## config.mk

```make
export PLATFORM = asap7
export DESIGN_NAME = lb_reg_bank_wr_ctrl
export DESIGN_NICKNAME = d
export VERILOG_FILES = /design/src/rtl/lb_reg_bank_wr_ctrl_pkg.sv /design/src/rtl/lb_rr_arbiter.sv /design/src/rtl/lb_reg_bank_wr_ctrl.sv
export SDC_FILE = /design/constraint.sdc
export NUM_CORES = 1
export LEC_CHECK = 0
export BUFFER_PORTS_ARGS = -buffer_cell BUFx2_ASAP7_75t_R
export CAP_MARGIN = 10
export CORE_ASPECT_RATIO = 1.25
export CORE_UTILIZATION = 50
export CORNER = BC
export DETAILED_ROUTE_END_ITERATION = 10
export GPL_TIMING_DRIVEN = 1
export PLACE_DENSITY = 0.83
export SYNTH_ARGS = -nofsm -noshare
export SYNTH_HDL_FRONTEND = slang
export SYNTH_SLANG_ARGS = --single-unit
```

## constraint.sdc

```tcl
# times in ps, capacitances in fF
create_clock -name clk -period 172 [get_ports clk]
set_input_delay 0 -clock clk [delete_from_list [all_inputs] [get_ports clk]]
set_output_delay 0 -clock clk [all_outputs]
set_load 10 [all_outputs]
```

## src/rtl/lb_reg_bank_wr_ctrl_pkg.sv

```systemverilog
// Shared definitions for the register-bank write controller.
//   state_t  : controller FSM encoding (IDLE -> WRITE -> ACK -> IDLE)
//   DEF_*    : default bank geometry
//   idx_w()  : width of a requester index (at least 1 bit)
package lb_reg_bank_wr_ctrl_pkg;

    typedef enum logic [1:0] {
        ST_IDLE  = 2'd0,
        ST_WRITE = 2'd1,
        ST_ACK   = 2'd2
    } state_t;

    localparam int DEF_NREQ = 2;
    localparam int DEF_NREG = 8;
    localparam int DEF_AW   = 3;
    localparam int DEF_DW   = 8;

    function automatic int idx_w(input int n);
        return (n > 1) ? $clog2(n) : 1;
    endfunction

endpackage

```

## src/rtl/lb_rr_arbiter.sv

```systemverilog
// Combinational round-robin picker.
//   i_req     : request vector
//   i_rr_ptr  : highest-priority requester for this pick
//   o_win_idx : first set request scanning i_rr_ptr, i_rr_ptr+1, ... mod NREQ
//   o_any_req : at least one request is set
module lb_rr_arbiter #(
    parameter int NREQ = 2,
    parameter int IW   = 1
) (
    input  logic [NREQ-1:0] i_req,
    input  logic [IW-1:0]   i_rr_ptr,
    output logic [IW-1:0]   o_win_idx,
    output logic            o_any_req
);

    logic [2*NREQ-1:0] w_dbl;
    int                w_pos;

    // Rotate so that bit 0 is the requester at i_rr_ptr.
    assign w_dbl     = {i_req, i_req} >> i_rr_ptr;
    assign o_any_req = |i_req;

    // Scan downward so the lowest rotated offset is the last one written.
    always_comb begin
        w_pos     = 0;
        o_win_idx = '0;
        for (int k = NREQ - 1; k >= 0; k--) begin
            if (w_dbl[k]) begin
                w_pos = int'(i_rr_ptr) + k;
                if (w_pos >= NREQ) w_pos = w_pos - NREQ;
                o_win_idx = IW'(w_pos);
            end
        end
    end

endmodule

```

## src/rtl/lb_reg_bank_wr_ctrl.sv

```systemverilog
// Write controller / arbiter for a bank of NREG x DW registers.
// Requesters share one write path; each transaction runs IDLE -> WRITE -> ACK.
//   clk, reset          : clock, async active-high reset
//   req/req_addr/req_data : per-requester level request, flattened addr/data
//   gnt                 : one-cycle write-complete pulse (one-hot)
//   reg_cs / reg_d      : one-hot register load enable and shared data bus
//   addr_err            : pulses with gnt when the granted address was >= NREG
//   busy                : high in WRITE and ACK
module lb_reg_bank_wr_ctrl
    import lb_reg_bank_wr_ctrl_pkg::*;
#(
    parameter int NREQ = DEF_NREQ,
    parameter int NREG = DEF_NREG,
    parameter int AW   = DEF_AW,
    parameter int DW   = DEF_DW
) (
    input  logic              clk,
    input  logic              reset,
    input  logic [NREQ-1:0]   req,
    input  logic [NREQ*AW-1:0] req_addr,
    input  logic [NREQ*DW-1:0] req_data,
    output logic [NREQ-1:0]   gnt,
    output logic [NREG-1:0]   reg_cs,
    output logic [DW-1:0]     reg_d,
    output logic              addr_err,
    output logic              busy
);

    localparam int IW = idx_w(NREQ);

    state_t          r_state, w_state_nxt;
    logic [IW-1:0]   r_rr_ptr, w_rr_nxt;
    logic [IW-1:0]   r_win_idx, w_idx_nxt;
    logic [AW-1:0]   r_win_addr, w_addr_nxt;
    logic [DW-1:0]   r_win_data, w_data_nxt;
    logic [NREQ-1:0] r_gnt, w_gnt_nxt;
    logic [NREG-1:0] r_cs, w_cs_nxt;
    logic [DW-1:0]   r_d, w_d_nxt;
    logic            r_err, w_err_nxt;
    logic            r_busy;

    logic [IW-1:0]   w_arb_idx;
    logic            w_any_req;
    logic [AW-1:0]   w_sel_addr;
    logic [DW-1:0]   w_sel_data;

    lb_rr_arbiter #(.NREQ(NREQ), .IW(IW)) u_arb (
        .i_req     (req),
        .i_rr_ptr  (r_rr_ptr),
        .o_win_idx (w_arb_idx),
        .o_any_req (w_any_req)
    );

    assign w_sel_addr = req_addr[int'(w_arb_idx)*AW +: AW];
    assign w_sel_data = req_data[int'(w_arb_idx)*DW +: DW];

    // Outputs are registered: each is computed for the state being entered.
    always_comb begin
        w_state_nxt = r_state;
        w_rr_nxt    = r_rr_ptr;
        w_idx_nxt   = r_win_idx;
        w_addr_nxt  = r_win_addr;
        w_data_nxt  = r_win_data;
        w_gnt_nxt   = '0;
        w_cs_nxt    = '0;
        w_d_nxt     = r_d;
        w_err_nxt   = 1'b0;
        case (r_state)
            ST_IDLE: begin
                if (w_any_req) begin
                    w_state_nxt = ST_WRITE;
                    w_idx_nxt   = w_arb_idx;
                    w_addr_nxt  = w_sel_addr;
                    w_data_nxt  = w_sel_data;
                    w_d_nxt     = w_sel_data;
                    // Out-of-range addresses still complete, but select nothing.
                    if (32'(w_sel_addr) < 32'(NREG))
                        w_cs_nxt = NREG'(1) << w_sel_addr;
                end
            end
            ST_WRITE: begin
                w_state_nxt = ST_ACK;
                w_gnt_nxt   = NREQ'(1) << r_win_idx;
                w_err_nxt   = !(32'(r_win_addr) < 32'(NREG));
                w_rr_nxt    = (r_win_idx == IW'(NREQ - 1)) ? '0 : r_win_idx + IW'(1);
            end
            ST_ACK:  w_state_nxt = ST_IDLE;
            default: w_state_nxt = ST_IDLE;
        endcase
    end

    always_ff @(posedge clk or posedge reset) begin
        if (reset) begin
            r_state    <= ST_IDLE;
            r_rr_ptr   <= '0;
            r_win_idx  <= '0;
            r_win_addr <= '0;
            r_win_data <= '0;
            r_gnt      <= '0;
            r_cs       <= '0;
            r_d        <= '0;
            r_err      <= 1'b0;
            r_busy     <= 1'b0;
        end else begin
            r_state    <= w_state_nxt;
            r_rr_ptr   <= w_rr_nxt;
            r_win_idx  <= w_idx_nxt;
            r_win_addr <= w_addr_nxt;
            r_win_data <= w_data_nxt;
            r_gnt      <= w_gnt_nxt;
            r_cs       <= w_cs_nxt;
            r_d        <= w_d_nxt;
            r_err      <= w_err_nxt;
            r_busy     <= (w_state_nxt != ST_IDLE);
        end
    end

    assign gnt      = r_gnt;
    assign reg_cs   = r_cs;
    assign reg_d    = r_d;
    assign addr_err = r_err;
    assign busy     = r_busy;

endmodule

```

After elaboration in Yosys (flattened, before gate mapping). Index checks and enable logic that the tools add are counted.

Word-level logic and storage cells: 34. Output and inout port bits: 20. Input port bits: 26. Flip-flop bits (word level): 23.

Reduce and logical (&&, ||, !) cells: 4. Mux-type cells: 10. Equal/unequal tests: 1. Add/subtract/negate cells: 4. Multiply operators: 1. Shift-type cells: 5. $lt $le $gt $ge: 2.

Operators with widths (number): $mux W8 (2); $shiftx A16 B5 Y8 (1); $shl A1 B3 Y8 const A (1); $shiftx A6 B4 Y3 (1); $mux W1 (5); $mux W2 (2); $pmux W2 S2 (1); $shr A4 B1 Y2 (1); $mul A1 B2 Y3 const B (1); $add A1 B1 Y2 const B (1); $eq A2 B1 Y1 const B (1); $ge A1 B2 Y1 const B (1); $ge A2 B2 Y1 const B (1); $logic_not A2 Y1 (1); $reduce_and A2 Y1 (1); $reduce_bool A2 Y1 (1); $reduce_or A2 Y1 (1); $shl A1 B1 Y2 const A (1); $sub A1 B1 Y1 const B (2); $add A1 B1 Y1 const B (1).

Depth between registers and ports, before layout. Gate-level depths: netlist of run 1.

Word-level depth: 10. Gate-level depth with buffers: 6. Gate-level depth less buffers: 5.

Hierarchy. From an unflattened synthesis of run 1, not the netlist that was laid out.

Cell total of the unflattened synthesis: 118. Area total of the unflattened synthesis: 16.446 sq um.

Modules (own cells, without submodules): lb_reg_bank_wr_ctrl (sequential area each 8.719 sq um, area each 16.184 sq um, cells each 115, instances 1); lb_rr_arbiter (sequential area each 0.000 sq um, area each 0.262 sq um, cells each 3, instances 1).

Worst setup path after synthesis of run 1. OpenSTA, ideal clock, no wires.

Path type: reg2reg. Start: reg r_rr_ptr. End: reg r_cs[6], in the netlist reg_cs[6]. Data arrival time: 140.6 ps. Stages on the path, launching flop included: 6. Path slack: 16.6 ps. Period minus slack after synthesis: 155.4 ps. Buffers on the path: 1. Required time: 157.2 ps. Setup time: 14.8 ps. Cells stage by stage: DFFASRHQNx1 -> NAND2x2 -> BUFx6f -> AND3x2 -> AO21x2 -> AND3x2.

Word-level cells in the longest chain between the ends: 10. Elaborated cells between the ends (all ways): 15. Classes of those cells: 3 x add/sub; 1 x mul; 2 x order compare; 3 x shift; 6 x mux.

Ends and longest elaborated chain: start, declared (RTL line lb_reg_bank_wr_ctrl.sv:32) `logic [IW-1:0] r_rr_ptr, w_rr_nxt;`; start signal, assigned (RTL line lb_reg_bank_wr_ctrl.sv:106) `r_rr_ptr <= w_rr_nxt;`; $add A1 B1 Y2 (RTL line lb_rr_arbiter.sv:29) `w_pos = int'(i_rr_ptr) + k;`; $ge A2 B2 Y1 or $sub A1 B1 Y1 (tied branches) (RTL line lb_rr_arbiter.sv:30) `if (w_pos >= NREQ) w_pos = w_pos - NREQ;`; $mux W1 (RTL line lb_rr_arbiter.sv:30); $mux W1 (RTL line lb_rr_arbiter.sv:28) `if (w_dbl[k]) begin`; $mux W1 (*) (RTL line lb_rr_arbiter.sv:28); $mul A1 B2 Y3 (*) (RTL line lb_reg_bank_wr_ctrl.sv:54) `assign w_sel_addr = req_addr[int'(w_arb_idx)*AW +: AW];`; $shiftx A6 B4 Y3 (*) (RTL line lb_reg_bank_wr_ctrl.sv:54); $shl A1 B3 Y8 (*) (RTL line lb_reg_bank_wr_ctrl.sv:78) `w_cs_nxt = NREG'(1) << w_sel_addr;`; $mux W8 (*) (RTL line lb_reg_bank_wr_ctrl.sv:70) `if (w_any_req) begin`; $mux W8 (*) (RTL line lb_reg_bank_wr_ctrl.sv:68) `case (r_state)`; net w_cs_nxt[6] (RTL line lb_reg_bank_wr_ctrl.sv:37) `logic [NREG-1:0] r_cs, w_cs_nxt;`; end signal, assigned (RTL line lb_reg_bank_wr_ctrl.sv:111) `r_cs <= w_cs_nxt;`; end, declared (RTL line lb_reg_bank_wr_ctrl.sv:37).

The timed path passes the listed nets; every way through them passes the cells marked *. A chain may end at the register's enable or synchronous reset.

Worst setup path in the final report of run 1.
Start: reg r_rr_ptr. End: reg r_d[1], in the netlist reg_d[1].

Word-level cells in the longest chain between the ends: 6. Elaborated cells between the ends (all ways): 11. Classes of those cells: 3 x add/sub; 2 x order compare; 2 x shift; 4 x mux.

Ends and longest elaborated chain: $add A1 B1 Y2 (RTL line lb_rr_arbiter.sv:29); $ge A2 B2 Y1 or $sub A1 B1 Y1 (tied branches) (RTL line lb_rr_arbiter.sv:30); $mux W1 (RTL line lb_rr_arbiter.sv:30); $mux W1 (RTL line lb_rr_arbiter.sv:28); $mux W1 (*) (RTL line lb_rr_arbiter.sv:28); $shiftx A16 B5 Y8 (*) (RTL line lb_reg_bank_wr_ctrl.sv:55) `assign w_sel_data = req_data[int'(w_arb_idx)*DW +: DW];`; end signal, assigned (RTL line lb_reg_bank_wr_ctrl.sv:112) `r_d <= w_d_nxt;`; end, declared (RTL line lb_reg_bank_wr_ctrl.sv:38) `logic [DW-1:0] r_d, w_d_nxt;`.

Mark *: on every way between the ends. The rest lies on a longest branch, timed or not.

==> impl_metrics.toml, run 1 <==
[status]
status = "finished, final reports clean"

[route]
viasPerCell = 5.00
routed_wl_um = 328
vias = 1269
drt_iter0_drc = 26
wl_m4_um = 33
drc_errors = 0
first_pass_iters = 2
drt-m2-wl_um = 100
wl_per_cell_um = 1.29
m3_length_um = 181
detail-route-antenna-nets = 0

[cts]
clkSinkCount = 23
cts_buffers = 3
cts_root_buf = "BUFx2"
cts_tree = "built"
clkSlewWorstSetupHoldPaths_ps = 27
cts.path.max_buffers = 2
postCtsSetupBuffers = 0
clk_latency_ps = 34
htreeDepth = 1

[die]
dieArea_um2 = 60.1
core.rowCount = 23
die_w_um = 7.14
initial_core_util = 0.524
ios = 46
die_h_um = 8.42
core-area_um2 = 31.5

[power_and_ir_drop]
p_switching_w = 0.000484
sw_frac_of_total = 0.468
power_leakage_nw = 11.1
vdd_drop_max_v = 0.0223
p_int_w = 0.000551
pwr-share-seq = 0.320
power.density_mw_per_mm2 = 43300
combPwrFrac = 0.561
p_clk_frac = 0.118

[placement]
dp_hpwl_um = 248
gp_congestion = 0.505
place_ws_ps = 13.6
port_buffers = 44

[setup_path]
r2r_start = "r_rr_ptr"
worst_setup_path_end_kind = "flip-flop"
cp-startpoint = "r_rr_ptr"
critPathMaxFanout = 8
crit_arrival_ps = 190
critPathRequiredTime_ps = 195
path_class = "flip-flop to flip-flop"
critPathLaunchType = "flip-flop"

[layout]
nFillCells = 163
nets = 235
syn_to_final_growth_pct = 44.6
layout-drive-gt1-share = 0.462
diodes = 0

[sta]
hold_viol = 0
tightest_slew_ps = 138
skew_ps = 2.03
post-route-period-util = 0.971
slew-limit-headroom = 0.569
fin_setup_tns_ps = 0
setup_viol = 0
min_period_ps = 167
slew_viol_final = 0
setup_slack_ps = 5.01
rsz0062_at_grt = "no"
fmax_mhz = 5990

[synthesis]
syn_area_um2 = 16.5
ys_seq_area_frac = 0.528
synth-compound-area-share = 0.152
ys_seq_elements = 23
synth_common_cells = "DFFASRHQNx1 (23), INVx1 (23), AND3x1 (15)"
synthSimpleGateAreaFrac = 0.203
synth_area_leaders = "DFFASRHQNx1 (53%), AND3x1 (8.0%), INVx1 (6.1%)"
syn_area_per_cell_um2 = 0.142
synth_top_area_share = 0.528
synth_comb_area_leader = "simple AND/OR/NAND/NOR gates"
synth_cell_types = 21
synth-warning-count = 1
async_flop_share = 1.00
synth_ff_type = "DFFASRHQNx1"
yosysTopAreaCell = "DFFASRHQNx1"
synth_fa_ha_area_frac = 0
yosys.area_share.xor_xnor = 0
synthCells = 116

[grt]
grt_max_degree = 24
grt_pass1_wl_um = 542
grt_usage = 0.0711
grt-ovfl-total = 0
grt_pass1_vias = 1310

[flow_run]
max-cap-violations = 0

[min_path]
hold_class = "input pin to flip-flop"
hp-start = "req_addr[4]"
==> path summary, 6_finish.rpt <==
kind,end,slack (ps),depth (start not counted)
setup reg to reg,reg_d[1],5,6
hold / removal,reg_cs[1],0.9,4
min in group asynchronous,reg_d[2],6,3
max in group asynchronous,r_rr_ptr,142,3
setup / recovery,reg_d[1],5,6
hold reg to reg,r_rr_ptr,43,1
==> kinds of logic after synthesis <==
group           Yosys count
buf+inv                  30
other cells               2
simple gates             36
flops                    23
compound gates           25
==> critical path: stages (launching register included) <==
cell and delay [ps]:
DFFASRHQNx1 55, NAND2x2 22, BUFx4f 20, AND3x1 19, AO21x1 12, BUFx2 13
OA21x2 14
==> routing by layer <==
metal,share of wire,vias up,global-route usage
M7,0,-,0
M6,0,0,0
M5,0.040,0,0.0258
M4,0.10,19,0.0294
M3,0.55,81,0.165
M2,0.30,648,0.125
M1,-,521,-
==> layout make-up <==
cell class                      instances  area, µm²  share of cell area
Tap cell                               46       1.34              0.0562
Multi-Input combinational cell         61       5.92               0.248
Tie cell                               24       1.05              0.0440
Sequential cell                        23       8.72               0.365
Clock buffer                            4      0.452              0.0189
Timing Repair Buffer                   72       5.32               0.223
Inverter                               24       1.06              0.0446
==> power groups by stage <==
| stage | Combinational, W | Sequential (W) | Clock [W] |
|---|---|---|---|
| floorplan | 0.000483 | 0.000330 | 0 |
| global placement | 0.000551 | 0.000334 | 0 |
| detailed placement | 0.000557 | 0.000336 | 0 |
| CTS | 0.000580 | 0.000330 | 0.000123 |
| global route | 0.000599 | 0.000335 | 0.000127 |
| finish | 0.000581 | 0.000331 | 0.000122 |
==> layout by cell type (no fill, tap or decap), drive strengths merged <==
cell type	n
BUF	76
INV	24
DFFASRHQN	23
TIEHI	23
AND3	20
NAND2	12
AO21	10
OA21	9
AOI21	4
OAI21	2
AND2	1
OR2	1
NOR2	1
NOR3	1
TIELO	1
==> stage by stage <==
| stage | hold slack [ps] | util | total power, W | cell area [µm²] | instances |
|---|---|---|---|---|---|
| floorplan | 6.46 | - | 0.000813 | 17.5 | 138 |
| global placement | 24.5 | 0.682 | 0.000885 | 21.5 | 225 |
| detailed placement | 24.9 | 0.682 | 0.000893 | 21.5 | 225 |
| CTS | 0.681 | 0.754 | 0.00103 | 23.8 | 254 |
| global route | -0.0520 | 0.757 | 0.00106 | 23.9 | 254 |
| finish | 0.879 | 0.757 | 0.00103 | 23.9 | 254 |
==> repair_timing <==
| item | 4_1_cts | 5_1_grt |
|---|---|---|
| hold buffers | 25 | 0 |
| resized for setup | 0 | 2 |
| setup endpoints to repair | 0 | 1 |
| endpoints found under the hold margin | 42 | 0 |
==> state kept, by name, summed over array words and instances (netlist names) <==
signal     cells
r_win_idx      1
r_rr_ptr       1
reg_d          8
gnt            2
busy           1
r_state        2
reg_cs         8
Note: power is estimated with default switching activity, not from simulation.
==> run 2: changes to the inputs <==
--- a/config.mk
+++ b/config.mk
@@ -8,11 +8,11 @@
 export BUFFER_PORTS_ARGS = -buffer_cell BUFx2_ASAP7_75t_R
 export CAP_MARGIN = 10
 export CORE_ASPECT_RATIO = 1.25
-export CORE_UTILIZATION = 50
+export CORE_UTILIZATION = 45
 export CORNER = BC
 export DETAILED_ROUTE_END_ITERATION = 10
 export GPL_TIMING_DRIVEN = 1
-export PLACE_DENSITY = 0.83
+export PLACE_DENSITY = 0.74
 export SYNTH_ARGS = -nofsm -noshare
 export SYNTH_HDL_FRONTEND = slang
 export SYNTH_SLANG_ARGS = --single-unit
==> constraint.sdc (replaced) <==
# times in ps, capacitances in fF
create_clock -name clk -period 140 [get_ports clk]
set_input_delay 0 -clock clk [delete_from_list [all_inputs] [get_ports clk]]
set_output_delay 0 -clock clk [all_outputs]
set_load 10 [all_outputs]
==> run 2 against run 1 <==
Against the previous run: the run now ends with setup timing unresolved; worst setup slack got worse by 24 ps; clock skew increased by 1.9 ps; power increased by 23%; cell count increased by 3.5%; critical endpoint is now reg_cs[2]; clock power decreased by 9.8%; die area increased by 8.2%; non-clock buffer count increased by 7; core utilization decreased by 4.7 points.
==> impl_metrics.toml, run 2 (same netlist as run 1, synthesis figures left out) <==
[placement]
gp_congestion = 0.507
dp_hpwl_um = 258
port_buffers = 44
place_ws_ps = -13.7

[die]
dieArea_um2 = 65.0
core-area_um2 = 34.6
core.rowCount = 24
die_h_um = 8.77
initial_core_util = 0.476
die_w_um = 7.42
ios = 46

[cts]
clk_latency_ps = 36
cts_buffers = 3
clkSlewWorstSetupHoldPaths_ps = 29
cts.path.max_buffers = 2
cts_root_buf = "BUFx2"
clkSinkCount = 23
htreeDepth = 1
cts_tree = "built"
postCtsSetupBuffers = 0

[setup_path]
worst_setup_path_end_kind = "flip-flop"
reg2reg_slack_ps = -19
critPathMaxFanout = 5
crit_family = "simple AND/OR/NAND/NOR gates"
critPathRequiredTime_ps = 162
cp_num_cells = 5
critPathLaunchType = "flip-flop"
slowest_delay_ps = 54
path_class = "flip-flop to flip-flop"
crit_buf_inv = 1
path_cells = "NAND2x2, BUFx3, AND3x4, AO21x2, AND3x2"
crit_arrival_ps = 181
critPathSlowestCell = "DFFASRHQNx1"
r2r.worst_path.cells = 5

[sta]
skew_ps = 3.93
tightest_slew_ps = 52.5
min_period_ps = 159
setup_viol = 16
fmax_mhz = 6290
hold_viol = 0
slew_viol_final = 0
rsz0062_at_grt = "yes"
hold_ws_ps = 0.475
setup_slack_ps = -19.0
slew-limit-headroom = 0.836
post-route-period-util = 1.14

[route]
wl_per_cell_um = 1.28
wl_m4_um = 30
first_pass_iters = 2
vias = 1341
routed.top_layer = "M5"
drt-m2-wl_um = 97
routed_wl_um = 337
drt_iter0_drc = 29
drc_errors = 0
m3_length_um = 180
detail-route-antenna-nets = 0
viasPerCell = 5.10

[power_and_ir_drop]
vdd_drop_max_v = 0.0184
pwr-share-seq = 0.314
combPwrFrac = 0.599
power_w = 0.00128
power_leakage_nw = 11.7
p_clk_frac = 0.086
p_int_w = 0.000675
p_switching_w = 0.000603
sw_frac_of_total = 0.472
power.density_mw_per_mm2 = 51900

[grt]
grt_pass1_wl_um = 558
grt_max_degree = 24
grt_usage = 0.0656
grt_pass1_vias = 1371
grt-ovfl-total = 0

[layout]
syn_to_final_growth_pct = 49.0
layout-drive-gt1-share = 0.479
diodes = 0
final_common_cell = "BUFx2"
nets = 242
most-common-layout-cells = "BUFx2 (71), INVx1 (23), DFFASRHQNx1 (23), TIEHIx1 (23), AND3x1 (15)"

[status]
status = "complete, but fails checks"
violations = "setup timing"

[flow_run]
max-cap-violations = 0

[min_path]
hold_depth = 4
hold_class = "input pin to flip-flop"
## run 2: final timing paths
kind,end,start
worst max register to register,reg_cs[2],r_rr_ptr
worst min-delay path,reg_d[7],req_data[7]
max in group asynchronous,reg_cs[6],reset
worst min register to register,r_win_idx,r_win_idx
worst max-delay path,reg_cs[2],r_rr_ptr
min in group asynchronous,reg_d[4],reset
## run 2: power by group through the flow
| stage | Sequential, W | Combinational [W] | Clock (W) |
|---|---|---|---|
| after floorplan | 0.000406 | 0.000593 | 0 |
| after global placement | 0.000407 | 0.000721 | 0 |
| after detailed placement | 0.000410 | 0.000727 | 0 |
| after CTS | 0.000402 | 0.000744 | 0.000111 |
| after global routing | 0.000406 | 0.000793 | 0.000116 |
| final | 0.000402 | 0.000765 | 0.000110 |
## run 2: per-layer routing
metal	GRT usage	vias up
M1	-	535
M7	0	-
M3	0.144	92
M4	0.0241	32
M2	0.110	682
M6	0	0
M5	0.0413	0
## run 2: repair_timing
action                                  4_1_cts  5_1_grt
endpoints found under the hold margin        40        0
gates resized for setup                       1        4
cloned                                        0        2
pin swaps                                     0        1
endpoints found under the setup margin       17       17
hold buffers                                 23        0
## run 2: metrics by stage
step / utilization / std cells / area, µm² / TNS [ps]
3_5_place_dp: 0.645 / 234 / 22.3 / -178
3_3_place_gp: 0.645 / 234 / 22.3 / -136
2_1_floorplan: - / 138 / 17.6 / -63.8
6_report: 0.710 / 263 / 24.6 / -209
5_1_grt: 0.710 / 263 / 24.6 / -259
4_1_cts: 0.702 / 261 / 24.3 / -232
## run 2: area by class of cell
| class | count | area [µm²] |
|---|---|---|
| inverters | 24 | 1.06 |
| repair buffers | 79 | 6.05 |
| well taps | 48 | 1.40 |
| tie cells | 24 | 1.05 |
| clock buffers | 4 | 0.292 |
| multi-input cells | 61 | 6.02 |
| fillers | 185 | 10.0 |
| flip-flops and latches | 23 | 8.72 |
## run 2: worst register-to-register path: stages (launching register included)
cell,delay [ps]
DFFASRHQNx1,54
NAND2x2,20
BUFx3,17
AND3x4,19
AO21x2,16
AND3x2,21
==> run 3: changes to the inputs <==
--- a/config.mk
+++ b/config.mk
@@ -13,6 +13,7 @@
 export DETAILED_ROUTE_END_ITERATION = 10
 export GPL_TIMING_DRIVEN = 1
 export PLACE_DENSITY = 0.74
+export RECOVER_POWER = 25
 export SYNTH_ARGS = -nofsm -noshare
 export SYNTH_HDL_FRONTEND = slang
 export SYNTH_SLANG_ARGS = --single-unit
==> run 3 against run 2 <==
Against the previous run: the flow still finishes with violations (setup timing); highest routed layer unchanged; critical path depth is the same; power about the same; clock skew did not move; wire length stayed put.
==> impl_metrics.toml, run 3 (same netlist as run 1, synthesis figures left out) <==
[layout]
layout.cells.non_filler = 263
most-common-layout-cells = "BUFx2 (72), INVx1 (23), DFFASRHQNx1 (23), TIEHIx1 (23), AND3x1 (15)"
register_area_um2 = 8.72
nets = 242
syn_to_final_growth_pct = 48.9
diodes = 0
layout-drive-gt1-share = 0.479
multi_input_area_um2 = 6.02
nFillCells = 185
final_common_cell = "BUFx2"
final_util = 0.710

[setup_path]
cp_num_cells = 5
reg2reg_to = "reg_cs[2]"
critPathMaxFanout = 5
cp-startpoint = "r_rr_ptr"
critPathRequiredTime_ps = 162
path_class = "flip-flop to flip-flop"
worst_setup_path_end_kind = "flip-flop"
crit_arrival_ps = 181
path_cells = "NAND2x2, BUFx3, AND3x4, AO21x2, AND3x2"
r2r.worst_path.cells = 5
slowest_delay_ps = 54
endpoint = "reg_cs[2]"
critPathLaunchType = "flip-flop"
critPathSlowestCell = "DFFASRHQNx1"
reg2reg_slack_ps = -19
crit_buf_inv = 1
crit_family = "simple AND/OR/NAND/NOR gates"
r2r_start = "r_rr_ptr"

[min_path]
hp-start = "req_data[7]"
hold_class = "input pin to flip-flop"

[sta]
hold_viol = 0
post-route-period-util = 1.14
slew_viol_final = 0
setup_viol = 16
fin_setup_tns_ps = -209
skew_ps = 3.93
fmax_mhz = 6290
rsz0062_at_grt = "yes"
slew-limit-headroom = 0.769
setup_slack_ps = -19.0
min_period_ps = 159
tightest_slew_ps = 73.9

[route]
vias = 1340
detail-route-antenna-nets = 0
wl_per_cell_um = 1.28
first_pass_iters = 2
viasPerCell = 5.10
routed_wl_um = 337
drt_iter0_drc = 29
drc_errors = 0

[die]
dieArea_um2 = 65.0
ios = 46
core.rowCount = 24
initial_core_util = 0.476
core-area_um2 = 34.6
die_w_um = 7.42
die_h_um = 8.77

[grt]
grt_pass1_vias = 1371
grt_usage = 0.0656
grt-ovfl-total = 0
grt_pass1_wl_um = 558
grt_max_degree = 24

[cts]
cts_buffers = 3
clk_latency_ps = 36
cts.path.max_buffers = 2
clkSlewWorstSetupHoldPaths_ps = 29
clkSinkCount = 23
cts_root_buf = "BUFx2"
htreeDepth = 1
cts_tree = "built"

[power_and_ir_drop]
power_leakage_nw = 11.7
power.density_mw_per_mm2 = 52000
vdd_drop_max_v = 0.0184

[placement]
port_buffers = 44
gp_congestion = 0.507
dp_hpwl_um = 258
dpl.cell_count = 234

[status]
violations = "setup timing"
status = "complete, but fails checks"

[flow_run]
max-cap-violations = 0
[run 3: what timing repair did]
item / 4_1_cts / 5_1_grt
setup endpoints to repair: 17 / 17
gates resized for setup: 1 / 4
hold buffers: 23 / 0
setup buffers: 0 / 0
pin swaps: 0 / 1
cloned: 0 / 2
hold endpoints to repair: 40 / 0
[run 3: per-layer routing]
layer  global-route usage  routed length (µm)
M2                  0.110                  97
M3                  0.144                 180
M7                      0                   0
M4                 0.0241                  30
M5                 0.0413                  29
M6                      0                   0
[run 3: cell type report]
type / instances / share of cell area
well taps: 48 / 0.0569
clock buffers: 4 / 0.0119
repair buffers: 79 / 0.246
tie cells: 24 / 0.0427
inverters: 24 / 0.0433
flip-flops and latches: 23 / 0.355
multi-input cells: 61 / 0.245
[run 3: through the flow]
stage | cell area (µm²) | worst slack, ps | power [W] | hold slack, ps
CTS | 24.3 | -16.6 | 0.00126 | 0.824
detailed placement | 22.3 | -13.7 | 0.00114 | 21.9
finish | 24.6 | -19.0 | 0.00128 | 0.475
floorplan | 17.6 | -10.4 | 0.000999 | 6.46
global route | 24.6 | -21.0 | 0.00132 | 0.462
global placement | 22.3 | -9.95 | 0.00113 | 21.7
[run 3: power breakdown]
part,internal (W),total [W],switching (W)
Sequential,0.000345,0.000402,0.0000571
Combinational,0.000291,0.000765,0.000474
Clock,0.0000384,0.000110,0.0000718
[run 3: worst min-delay path by stage]
stage | to | slack, ps | cells past startpoint
after floorplan | r_state[0] | 6 | 2
after global placement | reg_cs[3] | 22 | 3
after detailed placement | reg_cs[2] | 22 | 3
after CTS | reg_d[1] | 0.8 | 4
after global routing | reg_d[6] | 0.5 | 4
final | reg_d[7] | 0.5 | 4
[run 3: worst reg2reg max path, delay by kind of cell (launching register included)]
family	cells	stage delay, ps
compound gates	1	16
buf+inv	1	17
flops	1	54
simple gates	3	60
